[src/rtl/feature_frame_buffer.sv]
// feature_frame_buffer
//   Ping-pong frame buffer between the centre/scale stage and the classifier
//   datapath. Samples are grouped into frames of NUM_FEAT words. A frame is
//   captured into one bank while the previously completed frame drains from
//   the other bank. Sample values are passed through unchanged.
//
// Ports
//   clk          single clock; all state updates on posedge
//   GlobalReset  asynchronous active-low reset
//   x_i          32-bit sample from the centre/scale stage
//   srdyi_i      x_i valid this cycle (no upstream backpressure)
//   y_o          frame word being presented
//   idx_o        position of y_o within its frame
//   last_o       high on the final word of a frame
//   srdyo_o      y_o/idx_o/last_o valid
//   drdyi_i      downstream accepts; transfer when srdyo_o && drdyi_i
//   ovf_clr_i    clears ovf_o
//   ovf_o        sticky flag: a sample was dropped
module feature_frame_buffer #(
   parameter int unsigned NUM_FEAT = 8,
   parameter int unsigned IDX_W    = 3
) (
   input  logic             clk,
   input  logic             GlobalReset,
   input  logic [31:0]      x_i,
   input  logic             srdyi_i,
   output logic [31:0]      y_o,
   output logic [IDX_W-1:0] idx_o,
   output logic             last_o,
   output logic             srdyo_o,
   input  logic             drdyi_i,
   input  logic             ovf_clr_i,
   output logic             ovf_o
);

   localparam int unsigned      DATA_W   = 32;
   localparam int unsigned      NUM_BANK = 2;
   localparam logic [IDX_W-1:0] LAST_IDX = IDX_W'(NUM_FEAT - 1);

   typedef enum logic {
      ST_IDLE   = 1'b0,
      ST_STREAM = 1'b1
   } rd_state_t;

   // Frame storage; contents need no reset since reads are gated by full_q
   logic [DATA_W-1:0] mem [NUM_BANK][NUM_FEAT];

   rd_state_t          state_q, state_d;
   logic [1:0]         full_q, full_d;
   logic               wr_bank_q, wr_bank_d;
   logic [IDX_W-1:0]   wr_idx_q, wr_idx_d;
   logic               rd_bank_q, rd_bank_d;
   logic [IDX_W-1:0]   rd_idx_q, rd_idx_d;
   logic               ovf_q, ovf_d;

   logic               wr_en;
   logic               drop;

   logic [DATA_W-1:0]  y_d;
   logic [IDX_W-1:0]   idx_d;
   logic               last_d;
   logic               srdyo_d;

   // Sample capture into the active write bank
   always_ff @(posedge clk) begin
      if (wr_en) begin
         mem[wr_bank_q][wr_idx_q] <= x_i;
      end
   end

   // Control and output registers
   always_ff @(posedge clk or negedge GlobalReset) begin
      if (!GlobalReset) begin
         state_q   <= ST_IDLE;
         full_q    <= 2'b00;
         wr_bank_q <= 1'b0;
         wr_idx_q  <= '0;
         rd_bank_q <= 1'b0;
         rd_idx_q  <= '0;
         ovf_q     <= 1'b0;
         y_o       <= '0;
         idx_o     <= '0;
         last_o    <= 1'b0;
         srdyo_o   <= 1'b0;
      end else begin
         state_q   <= state_d;
         full_q    <= full_d;
         wr_bank_q <= wr_bank_d;
         wr_idx_q  <= wr_idx_d;
         rd_bank_q <= rd_bank_d;
         rd_idx_q  <= rd_idx_d;
         ovf_q     <= ovf_d;
         y_o       <= y_d;
         idx_o     <= idx_d;
         last_o    <= last_d;
         srdyo_o   <= srdyo_d;
      end
   end

   assign ovf_o = ovf_q;

   // Next-state for write side, read FSM, overflow flag and output registers
   always_comb begin
      state_d   = state_q;
      full_d    = full_q;
      wr_bank_d = wr_bank_q;
      wr_idx_d  = wr_idx_q;
      rd_bank_d = rd_bank_q;
      rd_idx_d  = rd_idx_q;
      ovf_d     = ovf_q;
      y_d       = '0;
      idx_d     = '0;
      last_d    = 1'b0;
      srdyo_d   = 1'b0;

      // All decisions use pre-edge full_q, so a sample aimed at a bank whose
      // last word leaves on this same edge is still dropped.
      wr_en = srdyi_i && !full_q[wr_bank_q];
      drop  = srdyi_i &&  full_q[wr_bank_q];

      if (wr_en) begin
         if (wr_idx_q == LAST_IDX) begin
            full_d[wr_bank_q] = 1'b1;
            wr_bank_d         = ~wr_bank_q;
            wr_idx_d          = '0;
         end else begin
            wr_idx_d = wr_idx_q + IDX_W'(1);
         end
      end

      // Set beats clear when both happen on one edge
      if (drop) begin
         ovf_d = 1'b1;
      end else if (ovf_clr_i) begin
         ovf_d = 1'b0;
      end

      // Write completes into a non-full bank and release frees a full one,
      // so both updates to full_d always target different banks.
      case (state_q)
         ST_IDLE: begin
            if (full_d[rd_bank_q]) begin
               state_d = ST_STREAM;
            end
         end
         ST_STREAM: begin
            if (drdyi_i) begin
               if (rd_idx_q == LAST_IDX) begin
                  full_d[rd_bank_q] = 1'b0;
                  rd_bank_d         = ~rd_bank_q;
                  rd_idx_d          = '0;
                  state_d           = full_d[~rd_bank_q] ? ST_STREAM : ST_IDLE;
               end else begin
                  rd_idx_d = rd_idx_q + IDX_W'(1);
               end
            end
         end
         default: begin
            state_d = ST_IDLE;
         end
      endcase

      // Outputs registered from next state. The word selected here was
      // always written on an earlier edge: a bank only becomes readable on
      // the edge that writes its final word, while reading starts at word 0.
      if (state_d == ST_STREAM) begin
         srdyo_d = 1'b1;
         idx_d   = rd_idx_d;
         last_d  = (rd_idx_d == LAST_IDX);
         y_d     = mem[rd_bank_d][rd_idx_d];
      end
   end

endmodule

[config.mk]
export PLATFORM = ihp-sg13g2
export DESIGN_NAME = feature_frame_buffer
export DESIGN_NICKNAME = d
export VERILOG_FILES = /design/src/rtl/feature_frame_buffer.sv
export SDC_FILE = /design/constraint.sdc
export NUM_CORES = 1
export LEC_CHECK = 0
export ABC_AREA = 1
export BUFFER_PORTS_ARGS = -buffer_cell sg13g2_buf_1
export CAP_MARGIN = 25
export CORE_MARGIN = 30
export CORE_UTILIZATION = 50
export DETAILED_ROUTE_END_ITERATION = 7
export PLACE_DENSITY = 0.83
export SLEW_MARGIN = 20
export SYNTH_ARGS = -nofsm -noshare
export SYNTH_HDL_FRONTEND = slang
export SYNTH_SLANG_ARGS = --single-unit
[constraint.sdc]
create_clock -name clk -period 1.45 [get_ports clk]
set_clock_uncertainty 0.15 [all_clocks]
set_input_delay 0.145 -clock clk [delete_from_list [all_inputs] [get_ports clk]]
set_output_delay 0.145 -clock clk [all_outputs]
set_load 0.01 [all_outputs]
Word level (Yosys, flattened, before mapping)
Memory sizes are Yosys's and may differ from the RTL's.
Index checks and enable logic that the tools add are counted.
Operators by class
  $add $sub $neg: 2
  magnitude comparators: 8
  equality and inequality tests: 3
  muxes and demuxes: 40
  bitwise operators: 8
  reduce and logical (&&, ||, !) cells: 8
Operator list (number)
  $mux 256: 1
  $mux 32: 4
  $bmux 32 s3: 1
  $demux 32 s3: 1
  $mux 1: 20
  $mux 3: 5
  $mux 2: 5
  $eq 3x3->1 const B: 3
  $ge 4x4->1 const B: 2
  $not 3->4: 2
  $add 3x1->3 const B: 2
  $lt 1x2->1 const B: 3
  $logic_and 1x1->1: 5
  $lt 4x1->1 const B: 1
  $not 1->1: 3
  $and 2x2->2: 1
  $demux 1 s1: 2
  $ge 1x1->1 const B: 2
  $not 2->2: 1
  $or 2x2->2: 1
  $pmux 1 s2: 1
  $reduce_and 2->1: 1
  $reduce_bool 2->1: 1
  $logic_not 1->1: 1
Word-level totals
  flip-flop bits (word level): 49
  memory bits (writable): 512
  memories: 1
Memories
  mem: depth 2, width 256, read ports 1, clocked after Yosys merged registers in 0, write ports 1, RTL line 46  | logic [DATA_W-1:0] mem [NUM_BANK][NUM_FEAT];

Depth between registers and ports, before layout
  depth after elaboration: 15
  depth in mapped cells: 14

Worst setup path before layout
No wires, ideal clock.
  path kind: register -> register
  start point: reg srdyo_o (netlist name)
  end point: reg y_o[19]
  setup time: 0.120 ns
  data arrival time: 1.196 ns
  data required time: 1.180 ns
  path slack: -0.017 ns
  cell stages (with the launch flop): 14
  buffers on the path: 4
  period minus slack after synthesis: 1.467 ns
  path through: dfrbpq_1 nand2_1 nor2b_1 nand3_1 buf_2 xnor2_1 buf_4 buf_4 buf_4 nand2_1 nand2_1 nand2_1 nand3_1 nor2b_1
RTL lines
  end signal, assigned: RTL line 93  | y_o <= y_d;
  end, declared: RTL line 27  | output logic [31:0] y_o,

==> key figures <==
Layout
  – FILL cells: 3,258
  – ANT cells: 0
  – Nets: 4,514
  – Final Cell Area: 71,100 µm²
  – Finished Layout Cells: 4,485
  – Post-layout util: 71.6%
  – Register area: 27,400 µm²
  – Synthesis-to-finish area growth: 41.6%
  – Commonest non-fill, non-tap cell in the layout: nand2_1
  – Proportion of layout cells with a drive suffix above 1: 19.4%
  – Area of the multi-input gates: 20,000 µm²
  – Most frequent cells in the layout: 880 x nand2_1, 557 x dfrbpq_1, 514 x o21ai_1

Clock network
  – Number of buffers created by CTS: 87
  – Sink Count: 560
  – H-tree Lvls: 4
  – CTS tree: built
  – Clk pin slew, worst setup/hold paths: 0.03 ns
  – CTS root buf: buf_16
  – Clock buffer depth: 3
  – Clk Latency, worst-skew pair: 0.34 ns

Synthesis
  – Mapped Cells: 3,345
  – Leading area contributor after synthesis: dfrbpq_1
  – Share of the synthesized area in the top cell type: 54.7%
  – Top post-synthesis cells by area: dfrbpq_1 55%, nand2_1 16%, o21ai_1 9.3%, nand3_1 3.6%, nor2_1 3.5%
  – Cell variety after synth: 25
  – Post-synthesis compound-gate area fraction: 11.7%
  – Simple-Gate Fraction of Synth Area: 26.0%
  – Avg Cell Area, Syn: 15.0 µm²
  – Synthesized flop and latch total: 560
  – Largest family of logic cells by synthesized area: simple AND/OR/NAND/NOR gates
  – Post-synthesis mux area share: 0%
  – Synthesized area: 50,200 µm²
  – Ys flop type: dfrbpq_1
  – Post-synthesis sequential area ratio: 54.7%
  – XOR/XNOR Fraction of Synth Area: 0.116%
  – Syn. warnings: 1

Floorplanning
  – Cell Rows: 83
  – IO Pins: 75
  – Die X-Extent: 377 µm
  – Initial Util: 50.6%
  – Core box area: 99,200 µm²
  – Full die area: 142,000 µm²
  – Die Height: 377 µm
  – Well tap count: 0

STA
  – Max Clk Rate: 478 MHz
  – Slew Viols, Final: 0
  – Hold violation total from the final report: 0
  – Setup-failing EPs final: 554
  – Max-slew headroom: 86.7%
  – Hold slack final: 0.0465 ns
  – Tcrit/Tclk final: 144%
  – Worst-margin pin slew: 0.335 ns
  – Final min period: 2.09 ns
  – Worst setup margin: -0.641 ns
  – Max-fanout violation count: 1
  – RSZ-0062 raised after global routing: true

Critical path
  – R2R Path Start: srdyo_o
  – Worst Setup SP: srdyo_o
  – WP data arrival: 2.15 ns
  – Worst path required time: 1.51 ns
  – Type of origin of the critical path: flop
  – Critical path endpoint: y_o[5]
  – CP Capture Type: flop
  – Reg2Reg Depth: 14
  – Worst reg2reg path endpoint: y_o[5]
  – CP max FO: 8
  – CP Class: reg2reg
  – Reg2reg setup slack: -0.64 ns

Hold path
  – Class of the worst hold path: in2reg
  – Hold_sp: x_i[7]

GRT
  – Number of global-route vias before repair: 27,818
  – GRT Overall Usage: 13.2%
  – GRT overflow: 0
  – First-pass GRT wire length: 219,000 µm
  – Initial antenna violation count: 0
  – Pin count of the biggest net entering global routing: 17

Placement
  – HPWL Detailed: 81,200 µm
  – Cells after DPL: 4,244
  – Pre-CTS setup slack: -0.304 ns
  – Number of port buffers: 74
  – Placer Congestion: 0.485
  – Area after DPL: 58,600 µm²

Pwr
  – P per Cell Area: 1150 nW/µm²
  – Worst VDD drop: 28,600 µV
  – LEAKAGE: 2620 nW

Run status
  – Failing checks: max-fanout violations, negative setup slack
  – Status: finished with violations

Route
  – Via count: 32,766
  – Residual DRC count: 0
  – Metal4 wire len: 39,400 µm
  – Drt pass-1 iters: 6
  – Routed len/inst: 40.9 µm
  – Wl on Metal2: 76,200 µm
  – Final WL: 183,000 µm
  – Vias per cell: 7.31
  – Metal3 WL: 66,300 µm
  – ANT nets after route: 0
  – Initial drt markers: 4,410

Run
  – Max Cap Viol: 0
==> Yosys cell counts, types with 2 or more instances <==
master    number
nand2_1     1085
dfrbpq_1     560
o21ai_1      514
nor2_1       244
nand3_1      198
inv_1        171
a21oi_1      131
buf_2        127
buf_1         83
nor2b_1       65
buf_4         50
nand2b_1      33
nand3b_1      32
buf_8         16
nand2_2       14
and2_1         5
nor3_1         5
xnor2_1        3
inv_2          2
nor2b_2        2
==> how the worst min path moves through the flow <==
| stage | end | depth (start not counted) |
|---|---|---|
| global route | mem[1][167] | 3 |
| floorplan | ovf_o | 1 |
| global placement | mem[1][160] | 2 |
| CTS | mem[0][211] | 3 |
| finish | mem[1][167] | 3 |
| detailed placement | mem[1][154] | 2 |
==> through the flow <==
stage | total power, mW | TNS, ns
finish | 81.8 | -175.83
global route | 83.6 | -189.52
CTS | 72.1 | -17.54
detailed placement | 54.0 | -57.72
global placement | 53.2 | -46.91
floorplan | 45.3 | 0
==> report_power, final <==
group / internal [mW] / total (mW) / switching, mW
combinational: 14.3 / 33.6 / 19.2
clock: 9.72 / 15.0 / 5.32
sequential: 30.0 / 33.2 / 3.18
==> critical path, stage by stage (launching register included) <==
cell and delay, ns:
dfrbpq_2 0.20, nand2_2 0.11, nor2b_2 0.15, nand3_1 0.24, buf_1 0.13, xnor2_1 0.08
buf_2 0.12, buf_4 0.12, buf_16 0.10, buf_16 0.08, nand2_1 0.09, nand2_1 0.09
nand2_1 0.08, nand3_1 0.08, nor2b_1 0.13
==> per-layer routing <==
| metal | track usage, % | share of wire, % | vias to the layer above |
|---|---|---|---|
| Metal4 | 3.47 | 21 | 209 |
| Metal5 | 0 | 0.82 | - |
| Metal1 | - | - | 12916 |
| Metal2 | 33.5 | 42 | 15416 |
| Metal3 | 17.8 | 36 | 4225 |
==> area by class of cell <==
class / instances / area share (%)
tie cells: 512 / 5.23
multi-input cells: 2335 / 28.2
inverters: 173 / 1.35
repair buffers: 808 / 20.5
clock buffers: 97 / 6.19
flip-flops and latches: 560 / 38.6
==> logic make-up (layout without fill, tap and decap cells) <==
family / count (synthesis) / count (layout)
flip-flops: 560 / 560
AO/OA/AOI/OAI: 645 / 645
buffers and inverters: 449 / 1078
AND/OR/NAND/NOR: 1686 / 1686
XOR/XNOR: 4 / 4
other: 1 / 512
==> state kept, by name, indices dropped and copies added (netlist names) <==
register	cells
mem	512
y_o	32
idx_o	3
rd_idx_q	3
wr_idx_q	3
full_q	2
last_o	1
ovf_o	1
rd_bank_q	1
srdyo_o	1
wr_bank_q	1
==> timing repair <==
item,in CTS,in global routing
hold buffers,30,0
gates resized for setup,456,350
cloned,0,0
pin swaps,53,85
setup buffers,68,86
setup endpoints to repair,490,555
hold endpoints to repair,97,0
Note: power is estimated with default switching activity, not from simulation.
